### src/rtl/demux_1to4_case.sv
// Registered 1-to-4 demultiplexer: sel steers i to one of o0..o3, with a one-hot valid vector.
// Build option DEMUX_CASE_HOLD_EN: outputs that are not loaded hold their value instead of clearing.
module demux_1to4_case #(
  parameter int width = 8,
  parameter int snum  = 2
) (
  input  logic             clk,
  input  logic             rst,
  input  logic [width-1:0] i,
  input  logic [snum-1:0]  sel,
  input  logic             en,
  output logic [width-1:0] o0,
  output logic [width-1:0] o1,
  output logic [width-1:0] o2,
  output logic [width-1:0] o3,
  output logic [3:0]       o_vld
);

  generate
    if (snum != 2) begin : g_bad_snum
      $error("demux_1to4_case: snum must be 2");
    end
    if (width < 4) begin : g_bad_width
      $error("demux_1to4_case: width must be >= 4");
    end
  endgenerate

  logic [width-1:0] o0_nxt, o1_nxt, o2_nxt, o3_nxt;
  logic [3:0]       vld_nxt;

  always_comb begin
`ifdef DEMUX_CASE_HOLD_EN
    o0_nxt = o0;
    o1_nxt = o1;
    o2_nxt = o2;
    o3_nxt = o3;
`else
    o0_nxt = '0;
    o1_nxt = '0;
    o2_nxt = '0;
    o3_nxt = '0;
`endif
    vld_nxt = 4'b0000;
    if (en) begin
      case (sel)
        2'd0: begin o0_nxt = i; vld_nxt = 4'b0001; end
        2'd1: begin o1_nxt = i; vld_nxt = 4'b0010; end
        2'd2: begin o2_nxt = i; vld_nxt = 4'b0100; end
        2'd3: begin o3_nxt = i; vld_nxt = 4'b1000; end
        // Unknown select bits: route nothing and clear every channel, even in hold mode.
        default: begin
          o0_nxt  = '0;
          o1_nxt  = '0;
          o2_nxt  = '0;
          o3_nxt  = '0;
          vld_nxt = 4'b0000;
        end
      endcase
    end
  end

  always_ff @(posedge clk) begin
    if (rst) begin
      o0    <= '0;
      o1    <= '0;
      o2    <= '0;
      o3    <= '0;
      o_vld <= 4'b0000;
    end else begin
      o0    <= o0_nxt;
      o1    <= o1_nxt;
      o2    <= o2_nxt;
      o3    <= o3_nxt;
      o_vld <= vld_nxt;
    end
  end

endmodule

### config.mk
export PLATFORM = asap7
export DESIGN_NAME = demux_1to4_case
export DESIGN_NICKNAME = d
export VERILOG_FILES = /design/src/rtl/demux_1to4_case.sv
export SDC_FILE = /design/constraint.sdc
export NUM_CORES = 1
export LEC_CHECK = 0
export BUFFER_PORTS_ARGS = -buffer_cell BUFx4_ASAP7_75t_R
export CAP_MARGIN = 20
export CORE_MARGIN = 0.5
export CORE_UTILIZATION = 55
export CORNER = WC
export CTS_BUF_LIST = BUFx8_ASAP7_75t_R
export CTS_CLUSTER_DIAMETER = 8
export DETAILED_ROUTE_END_ITERATION = 16
export HOLD_SLACK_MARGIN = 15.0
export PLACE_DENSITY = 0.87
export SLEW_MARGIN = 20
export SYNTH_ARGS = -nofsm -noshare
export SYNTH_HDL_FRONTEND = slang
export SYNTH_SLANG_ARGS = --single-unit
### constraint.sdc
# times in ps, capacitances in fF
create_clock -name clk -period 230 [get_ports clk]
set_clock_uncertainty 10 [all_clocks]
set_input_delay 11.5 -clock clk [delete_from_list [all_inputs] [get_ports clk]]
set_output_delay 11.5 -clock clk [all_outputs]
set_load 10 [all_outputs]
==> impl_results.md, run 1 <==
* Top cells by area, synth: DFFHQNx1, AND5x1, INVx1
* Post-DP HPWL at approximately 210 µm
* CTS Buf Count at 5
* Die X-Extent at 6.65 µm
* Die Y at about 6.6 µm
* Seq pwr share at 0.483
* Antenna Diode Count at 0
* Synthesis-to-finish area growth at 54.9%
* Crit Path Max Fanout at 1
* Clk pwr share at 0.387
* Syn_nets at 135
* Leakage at ~450 nW
* NumNets Final at approximately 210
* Clock tree buffer depth at 2
* Total wire length at 403 µm
* Wl on M2 at roughly 120 µm
* Maximum VDD drop at between 7000 and 8000 µV
* Register area at 10.5 µm²
* Total die area at roughly 44 µm²
* Sw Share at 0.238
* Initial Util at 0.584
* DRC viols at 0
* CTS clk-pin slew, worst paths at 22 ps
* Routed wl M4 at between 40 and 50 µm
* Total power at around 0.31 mW
* Number of global-route vias before repair at 1311
* M3 wire len at between 200 and 250 µm
* Tmin final at roughly 230 ps
* Fin util at 0.905
* CP Data Required Time at about 210 ps
* Placer Congestion at approximately 0.48
* Synth area leader: DFFHQNx1
* Final Max Tran Viols at 0
* Rows at 20
* Max-cap viol count at 0
* Xor/xnor cell area share of the yosys netlist at 0
* Global route overflow at 0
* DR pass1 iterations at 2
* Setup_tns at -3.58 ps
* Top achievable clock speed at approximately 4300 MHz
* Comb pwr share at 0.130
* Multi-input combinational cell area at 4.24 µm²
* Final ANT Viol Nets at 0
* Hold depth at 3
* Via-per-instance ratio at 6.03
* Seq cells post-synth at 36
* PortBufs at 48
* Largest family of logic cells by synthesized area: simple AND/OR/NAND/NOR gates
* Total vias in the final route at ~1400
* Failing checks: setup timing
* Syn avg cell area at between 0.1 and 0.15 µm²
* RSZ-0062 raised after global routing: true
* Crit path launch type: flop
* Io pins at between 40 and 50
* DP Worst Slack at just under 8 ps
* Worst rel slew slack at 0.649
* Pin count of the biggest net entering global routing at 37
* Complex-gate fraction of the synthesized area at 0
* Fraction of layout cells with a size suffix above 1 at 0.490
* Crit end category: output pin
* Synthesized instance count at roughly 120
* Fillers at 99
* DRT iter0 DRCs at between 60 and 70
* Adder-Cell Fraction of Synth Area at 0
* CTS tree: built
* CP endpoint: o1[0]
* Core Footprint at 30.0 µm²
* Slew @ Worst Pin at between 100 and 150 ps
* Synth Cell Area at approximately 18 µm²
* Count of clock tree sinks at 36
* Total GRT Usage at 0.117
* Post-synthesis sequential area ratio at 0.598
* Final hold violations at 0
* H-tree levels at 2
* Simple-gate area share of the yosys netlist at 0.242
* Worst Path Arrival at 211 ps
* Hold Crit Start: i[2]
* Status: finished with violations
* Worst setup path startpoint: o1[0]$_SDFF_PP0_
* Yosys warning total at 1
* Clock Root Buffer: BUFx8
* First-pass GRT wire length at 613 µm
* Wire per inst at 1.68 µm
* Setup violators final at 3
* HP Class: in -> reg
* Pwr Density at about 11000 nW/µm²
* Final Cycle Share at 1.01
* Cell variety after synth at 12
* WS Path Type: reg -> out
* NetSw at around 0.074 mW
* P_int at approximately 0.24 mW
* Worst hold margin at roughly 16 ps
* Final Worst Setup Slack at -2.81 ps
* Share of the synthesized area in the top cell type at 0.598
-- power groups by stage --
stage               clock network (mW)  logic (mW)  registers (mW)
floorplan                            0      0.0233           0.155
global placement                     0      0.0312           0.155
detailed placement                   0      0.0317           0.155
CTS                              0.119      0.0377           0.150
global route                     0.124      0.0415           0.150
finish                           0.120      0.0404           0.150
-- cell usage in the layout, fill, tap and decap left out --
master     n
INVx1     38
DFFHQNx1  36
BUFx2     31
BUFx6f    24
AND5x1    16
BUFx4     12
BUFx4f    12
AND4x1     9
AND4x2     9
BUFx8      6
AND3x1     2
INVx2      2
INVx3      1
NOR2x1     1
AND2x4     1
-- critical path: stages, from the launching register on --
cell      delay (ps)
DFFHQNx1          80
INVx1             26
BUFx6f            38
-- kinds of logic (layout without fill, tap and decap cells) --
family / Yosys count / in the layout
buf+inv: 48 / 126
flops: 36 / 36
simple gates: 38 / 38
-- cells in the mapped netlist --
library cell	n
INVx1	38
DFFHQNx1	36
AND5x1	16
AND4x1	9
AND4x2	9
BUFx6f	4
BUFx3	3
AND3x1	2
BUFx4f	2
AND2x4	1
INVx3	1
NOR2x1	1
-- worst min-delay path by stage --
stage / end
global route: o1[6]$_SDFF_PP0_
finish: o1[2]$_SDFF_PP0_
detailed placement: o0[2]$_SDFF_PP0_
floorplan: o0[0]$_SDFF_PP0_
CTS: o1[4]$_SDFF_PP0_
global placement: o0[2]$_SDFF_PP0_
-- sequential cells by signal, indices dropped and copies added (netlist names) --
register,count
o2,8
o1,8
o_vld,4
o3,8
o0,8
-- stage by stage --
| step | area, µm² | instances |
|---|---|---|
| 2_1_floorplan | 17.6 | 122 |
| 3_3_place_gp | 22.5 | 201 |
| 3_5_place_dp | 22.5 | 201 |
| 4_1_cts | 26.3 | 238 |
| 5_1_grt | 27.2 | 240 |
| 6_report | 27.2 | 240 |
-- layout make-up --
cell class / instances / area share
Clock buffer: 6 / 0.0386
Clock inverter: 2 / 0.00429
Inverter: 39 / 0.0638
Multi-Input combinational cell: 38 / 0.156
Sequential cell: 36 / 0.386
Tap cell: 40 / 0.0429
Timing Repair Buffer: 79 / 0.308
-- repair_timing --
item | in CTS | in global routing
setup endpoints to repair | 29 | 30
hold buffers | 29 | 2
setup buffers | 0 | 0
resized for setup | 30 | 30
cloned | 0 | 0
hold endpoints to repair | 36 | 2
-- per-layer routing --
| metal | global-route usage | up-vias | part of all wire |
|---|---|---|---|
| M3 | 0.252 | 140 | 0.53 |
| M7 | 0 | - | 0 |
| M4 | 0.0487 | 33 | 0.12 |
| M5 | 0.0579 | 0 | 0.050 |
| M2 | 0.213 | 717 | 0.30 |
| M1 | - | 557 | - |
| M6 | 0 | 0 | 0 |
Note: power is estimated with default switching activity, not from simulation.
==> run 2, diff against run 1 <==
--- a/config.mk
+++ b/config.mk
@@ -5,6 +5,7 @@
 export SDC_FILE = /design/constraint.sdc
 export NUM_CORES = 1
 export LEC_CHECK = 0
+export ABC_AREA = 1
 export BUFFER_PORTS_ARGS = -buffer_cell BUFx4_ASAP7_75t_R
 export CAP_MARGIN = 20
 export CORE_MARGIN = 0.5
@@ -14,7 +15,7 @@
 export CTS_CLUSTER_DIAMETER = 8
 export DETAILED_ROUTE_END_ITERATION = 16
 export HOLD_SLACK_MARGIN = 15.0
-export PLACE_DENSITY = 0.87
+export PLACE_DENSITY = 0.85
 export SLEW_MARGIN = 20
 export SYNTH_ARGS = -nofsm -noshare
 export SYNTH_HDL_FRONTEND = slang
==> run 2 against run 1 <==
The flow now finishes without violations. Sequential share of layout area is essentially flat. First-iteration DRC count shrank 82%. Die area grew 9.8%. Cell area shrank 0.11%. Core utilization shrank 9.1 points. Routed wire length shrank 31%. Global-route usage shrank 4.1 points. Synthesized area grew 12%. Via count shrank 24%. Power shrank 6.8%. Largest cell class unchanged.
==> impl_results.md, run 2 <==
* Status: complete, no violations
* First-pass GRT wire length at around 450 µm
* CTS tree: built
* CTS Buf Count at 5
* Die X-Extent at roughly 7.0 µm
* Syn_nets at 140
* Top post-synthesis cells by count: INVx1, DFFHQNx1, NOR3x1
* Total die area at 48.6 µm²
* Share of the synthesized area in the top cell type at 0.536
* Post-DP HPWL at between 200 and 250 µm
* Final ANT Viol Nets at 0
* Max-cap viol count at 0
* WS Path Type: reg -> out
* Crit end category: output pin
* Die Y at 6.97 µm
* Synth area leader: DFFHQNx1
* Via-per-instance ratio at around 4.9
* Total wire length at ~280 µm
* Fraction of layout cells with a size suffix above 1 at 0.366
* GR Util M3 at 0.161
* HP Class: in -> reg
* Total power at roughly 0.29 mW
* Rows at 21
* Delay-heaviest family, CP: flip-flops
* Clock tree buffer depth at 2
* Count of clock tree sinks at 36
* Xor/xnor cell area share of the yosys netlist at 0
* Final Cycle Share at 0.989
* Global route overflow at 0
* Slowest CP cell: DFFHQNx1
* Pin count of the biggest net entering global routing at 14
* Most common cell after layout, fill and taps aside: INVx1
* Final Max Tran Viols at 0
* CTS clk-pin slew, worst paths at 20 ps
* Register area at 10.5 µm²
* Maximum VDD drop at between 10000 and 15000 µV
* Ys async rst share at 0
* Multi-input combinational cell area at just over 6 µm²
* Wire per inst at 1.24 µm
* Complex-gate fraction of the synthesized area at 0
* Worst Path Arrival at 206 ps
* Tmin final at between 200 and 250 ps
* Syn avg cell area at around 0.15 µm²
* Initial Util at 0.587
* CP bufs+invs at 2
* H-tree levels at 2
* Final hold violations at 0
* Cell variety after synth at 7
* Top cells by area, synth: DFFHQNx1, NOR3x1, INVx1
* DRC viols at 0
* Post-synthesis sequential area ratio at 0.536
* Crit path launch type: flop
* Number of cells on the critical path at 2
* Io pins at 49
* Critical path's largest stage delay at approximately 74 ps
* Total GRT Usage at 0.0758
* Most frequent cells in the layout: INVx1, DFFHQNx1, NOR3x1
* PortBufs at 48
* Simple-gate area share of the yosys netlist at 0.317
* Fillers at 144
* M2 usage in global routing at 0.124
* Worst rel slew slack at 0.655
* Synth Cell Area at just under 20 µm²
* Total vias in the final route at ~1100
* Synthesized instance count at between 100 and 150
* DR pass1 iterations at 2
* Top achievable clock speed at approximately 4400 MHz
* Crit Path Max Fanout at 1
* GR peak layer: M3
* CP Data Required Time at ~210 ps
* DP Worst Slack at 25.0 ps
* Hold depth at 3
* Slew @ Worst Pin at 110 ps
* Leakage at ~400 nW
* Adder-Cell Fraction of Synth Area at 0
* Postcts setup bufs at 0
* Yosys warning total at 1
* Final Worst Setup Slack at 2.63 ps
* Top-count cell post-synth: INVx1
* Pwr Density at 10700 nW/µm²
* Setup violators final at 0
* Largest family of logic cells by synthesized area: simple AND/OR/NAND/NOR gates
* DRT iter0 DRCs at 11
* Antenna Diode Count at 0
* Main synth FF type: DFFHQNx1
* Clock Root Buffer: BUFx8
* Synthesis-to-finish area growth at 38.6%
* Core Footprint at 33.4 µm²
* Critical Path, Cell by Cell: INVx1, BUFx4f
* NumNets Final at 198
* Placer Congestion at ~0.48
* Number of global-route vias before repair at around 1100
* Seq cells post-synth at 36
* GR Util M4 at 0.0352
run 2: changes by cell type in the layout (fill, tap and decap cells not counted), sizes merged, moves of 5 or more:
| cell | before | now |
|---|---|---|
| BUF | 85 | 59 |
| AND4 | 18 | 0 |
| NAND2 | 0 | 5 |
| NOR3 | 0 | 32 |
| AND5 | 16 | 0 |
| INV | 41 | 47 |
run 2: per-layer routing:
metal,wire length [µm],up-vias
M1,-,475
M2,86,529
M3,150,59
M4,18,34
M5,22,0
M6,0,0
M7,0,-
run 2: per-stage QoR:
| stage | setup TNS (ps) | hold slack, ps | instances | area, µm² | utilization |
|---|---|---|---|---|---|
| finish | 0 | 14.5 | 225 | 27.2 | 0.814 |
| global route | -6.15 | 16.6 | 225 | 27.2 | 0.814 |
| CTS | 0 | 15.4 | 225 | 26.7 | 0.799 |
| detailed placement | 0 | 80.1 | 217 | 25.4 | 0.760 |
| global placement | 0 | 78.9 | 217 | 25.4 | 0.760 |
| floorplan | 0 | 38.5 | 127 | 19.6 | - |
run 2: cell type report:
| cell class | instances | area share |
|---|---|---|
| Tap cell | 42 | 0.0451 |
| Multi-Input combinational cell | 41 | 0.229 |
| Sequential cell | 36 | 0.386 |
| Clock buffer | 5 | 0.0322 |
| Inverter | 47 | 0.0773 |
| Timing Repair Buffer | 54 | 0.230 |
run 2: worst paths after layout:
| path | from | to | slack, ps |
|---|---|---|---|
| max | o1[7]$_SDFF_PP0_ | o1[7] | 3 |
| min | i[6] | o3[6]$_SDFF_PP0_ | 15 |
run 2: timing repair:
| action | CTS | global route |
|---|---|---|
| resized for setup | 14 | 28 |
| hold buffers | 3 | 0 |
| endpoints found under the setup margin | 14 | 27 |
| endpoints found under the hold margin | 4 | 0 |
run 2: where the power goes:
part | internal [mW] | switching, mW
logic | 0.0128 | 0.0271
registers | 0.150 | 0.000677
clock network | 0.0578 | 0.0415
run 2: cell families after synthesis:
family / count (synthesis)
DFF: 36
buffers and inverters: 50
and+or+nand+nor: 41
==> run 3, diff against run 2 <==
--- a/config.mk
+++ b/config.mk
@@ -9,13 +9,13 @@
 export BUFFER_PORTS_ARGS = -buffer_cell BUFx4_ASAP7_75t_R
 export CAP_MARGIN = 20
 export CORE_MARGIN = 0.5
-export CORE_UTILIZATION = 55
+export CORE_UTILIZATION = 53
 export CORNER = WC
 export CTS_BUF_LIST = BUFx8_ASAP7_75t_R
 export CTS_CLUSTER_DIAMETER = 8
 export DETAILED_ROUTE_END_ITERATION = 16
 export HOLD_SLACK_MARGIN = 15.0
-export PLACE_DENSITY = 0.85
+export PLACE_DENSITY = 0.83
 export SLEW_MARGIN = 20
 export SYNTH_ARGS = -nofsm -noshare
 export SYNTH_HDL_FRONTEND = slang
==> constraint.sdc (replaced) <==
# times in ps, capacitances in fF
create_clock -name clk -period 250 [get_ports clk]
set_clock_uncertainty 10 [all_clocks]
set_input_delay 12.5 -clock clk [delete_from_list [all_inputs] [get_ports clk]]
set_output_delay 12.5 -clock clk [all_outputs]
set_load 10 [all_outputs]
==> run 3 against run 2 <==
Routed wire length shrank 13%. Critical path depth did not move. Cell count rose by 0.44%. Clock power is 7% higher. Global-route usage shrank 0.37 points. Sequential cell count unchanged. Combinational power down 14%. Cell area is 3.0% lower. Power down 3.9%. Sequential share of layout area increased by 1.2 points. Setup slack gained 11 ps. Critical endpoint is now o3[5].
==> impl_results.md, run 3 (synthesized netlist as in run 2, its figures left out) <==
* Placed cell count at 218
* Synthesis-to-finish area growth at 34.5%
* H-tree levels at 2
* Count of clock tree sinks at 36
* Max-cap viol count at 0
* Total GRT Usage at 0.0721
* Die X-Extent at ~7.1 µm
* Sw Share at 0.235
* Maximum VDD drop at between 3000 and 4000 µV
* Seq pwr share at 0.497
* Die Y at ~7 µm
* Setup violators final at 0
* Crit Path Max Fanout at 1
* RSZ-0062 raised after global routing: false
* Worst Path Arrival at around 210 ps
* Via-per-instance ratio at 4.77
* Pin count of the biggest net entering global routing at 21
* Total power at around 0.28 mW
* Comb pwr share at 0.124
* Initial Util at 0.550
* Crit path launch type: flop
* Total wire length at ~240 µm
* Clock tree buffer depth at 2
* Multi-input combinational cell area at 6.21 µm²
* Fraction of layout cells with a size suffix above 1 at 0.352
* Rows at 22
* Core Footprint at 35.6 µm²
* Io pins at 49
* Slew @ Worst Pin at ~110 ps
* Hold Crit Start: i[7]
* Clock Root Buffer: BUFx8
* PortBufs at between 40 and 50
* Total die area at ~50 µm²
* WS Path Type: reg -> out
* Setup_tns at 0 ps
* Status: complete, no violations
* Placer Congestion at 0.473
* Hold depth at 3
* Register area at around 10 µm²
* Routed wl M4 at 20 µm
* DRT iter0 DRCs at 6
* Hold Path End: o3[7]$_SDFF_PP0_
* DR pass1 iterations at 2
* HP Class: in -> reg
* Final hold violations at 0
* Number of global-route vias before repair at between 1000 and 1500
* NetSw at approximately 0.065 mW
* Global route overflow at 0
* Clk pwr share at 0.379
* Most frequent cells in the layout: BUFx4, INVx1, DFFHQNx1
* Wl on M2 at slightly above 70 µm
* Pwr Density at 10600 nW/µm²
* CTS clk-pin slew, worst paths at approximately 21 ps
* Final Non-Filler Cells at 226
* P_int at 0.213 mW
* NumNets Final at just under 200
* First-pass GRT wire length at 436 µm
* Tmin final at 236 ps
* Final Max Tran Viols at 0
* CTS Buf Count at 5
* Worst rel slew slack at 0.666
* Antenna Diode Count at 0
* M3 wire len at around 130 µm
* Final ANT Viol Nets at 0
* CP Data Required Time at 228 ps
* DRC viols at 0
* Post-cts hold buffer count at 0
* Top achievable clock speed at ~4200 MHz
* CTS tree: built
* Leakage at 363 nW
* Postcts setup bufs at 0
* Total vias in the final route at 1078
* Crit end category: output pin
* Post-DP HPWL at 203 µm
* Final Cycle Share at 0.946
* Fillers at ~170
* Wire per inst at 1.08 µm
* Most common cell after layout, fill and taps aside: BUFx4
* Cts repair resizes at 0
run 3: cell types whose count changed in the layout (fill, tap and decap cells not counted), sizes merged:
cell  delta
BUF      -3
INV      +2
run 3: power groups by stage:
stage,registers [mW],clock network [mW],logic (mW)
floorplan,0.143,0,0.0265
global placement,0.143,0,0.0343
detailed placement,0.143,0,0.0347
CTS,0.138,0.107,0.0347
global route,0.138,0.112,0.0356
finish,0.138,0.106,0.0344
run 3: per-stage QoR:
step	setup slack [ps]	util	instance area [µm²]	hold WS (ps)
after floorplan	82.2	-	19.6	39.5
after CTS	13.0	0.740	26.4	15.2
after global routing	6.35	0.740	26.4	15.0
after detailed placement	41.7	0.708	25.2	87.9
final	13.5	0.740	26.4	15.7
after global placement	45.4	0.708	25.2	86.1
run 3: routing by layer:
layer | global-route usage | share of wire
M3 | 0.148 | 0.52
M6 | 0 | 0
M7 | 0 | 0
M4 | 0.0371 | 0.082
M2 | 0.112 | 0.30
M5 | 0.0583 | 0.099
run 3: worst max-delay path by stage:
stage / startpoint / endpoint / slack [ps] / depth (start not counted)
6_report: o3[5]$_SDFF_PP0_ / o3[5] / 14 / 2
5_1_grt: o3[6]$_SDFF_PP0_ / o3[6] / 6 / 2
4_1_cts: o0[7]$_SDFF_PP0_ / o0[7] / 13 / 2
3_3_place_gp: rst / o0[0]$_SDFF_PP0_ / 45 / 5
2_1_floorplan: rst / o2[0]$_SDFF_PP0_ / 82 / 4
3_5_place_dp: rst / o0[6]$_SDFF_PP0_ / 42 / 5
run 3: critical path, stage by stage, from the launching register on:
cell and delay [ps]:
DFFHQNx1 77, INVx1 15, BUFx4 55
run 3: final cells by class:
class                      count  area share
sequential                    36       0.398
clock inverter                 2     0.00332
inverter                      47      0.0796
clock buffer                   6      0.0398
multi-input combinational     41       0.236
timing repair buffer          50       0.195
tap                           44      0.0487
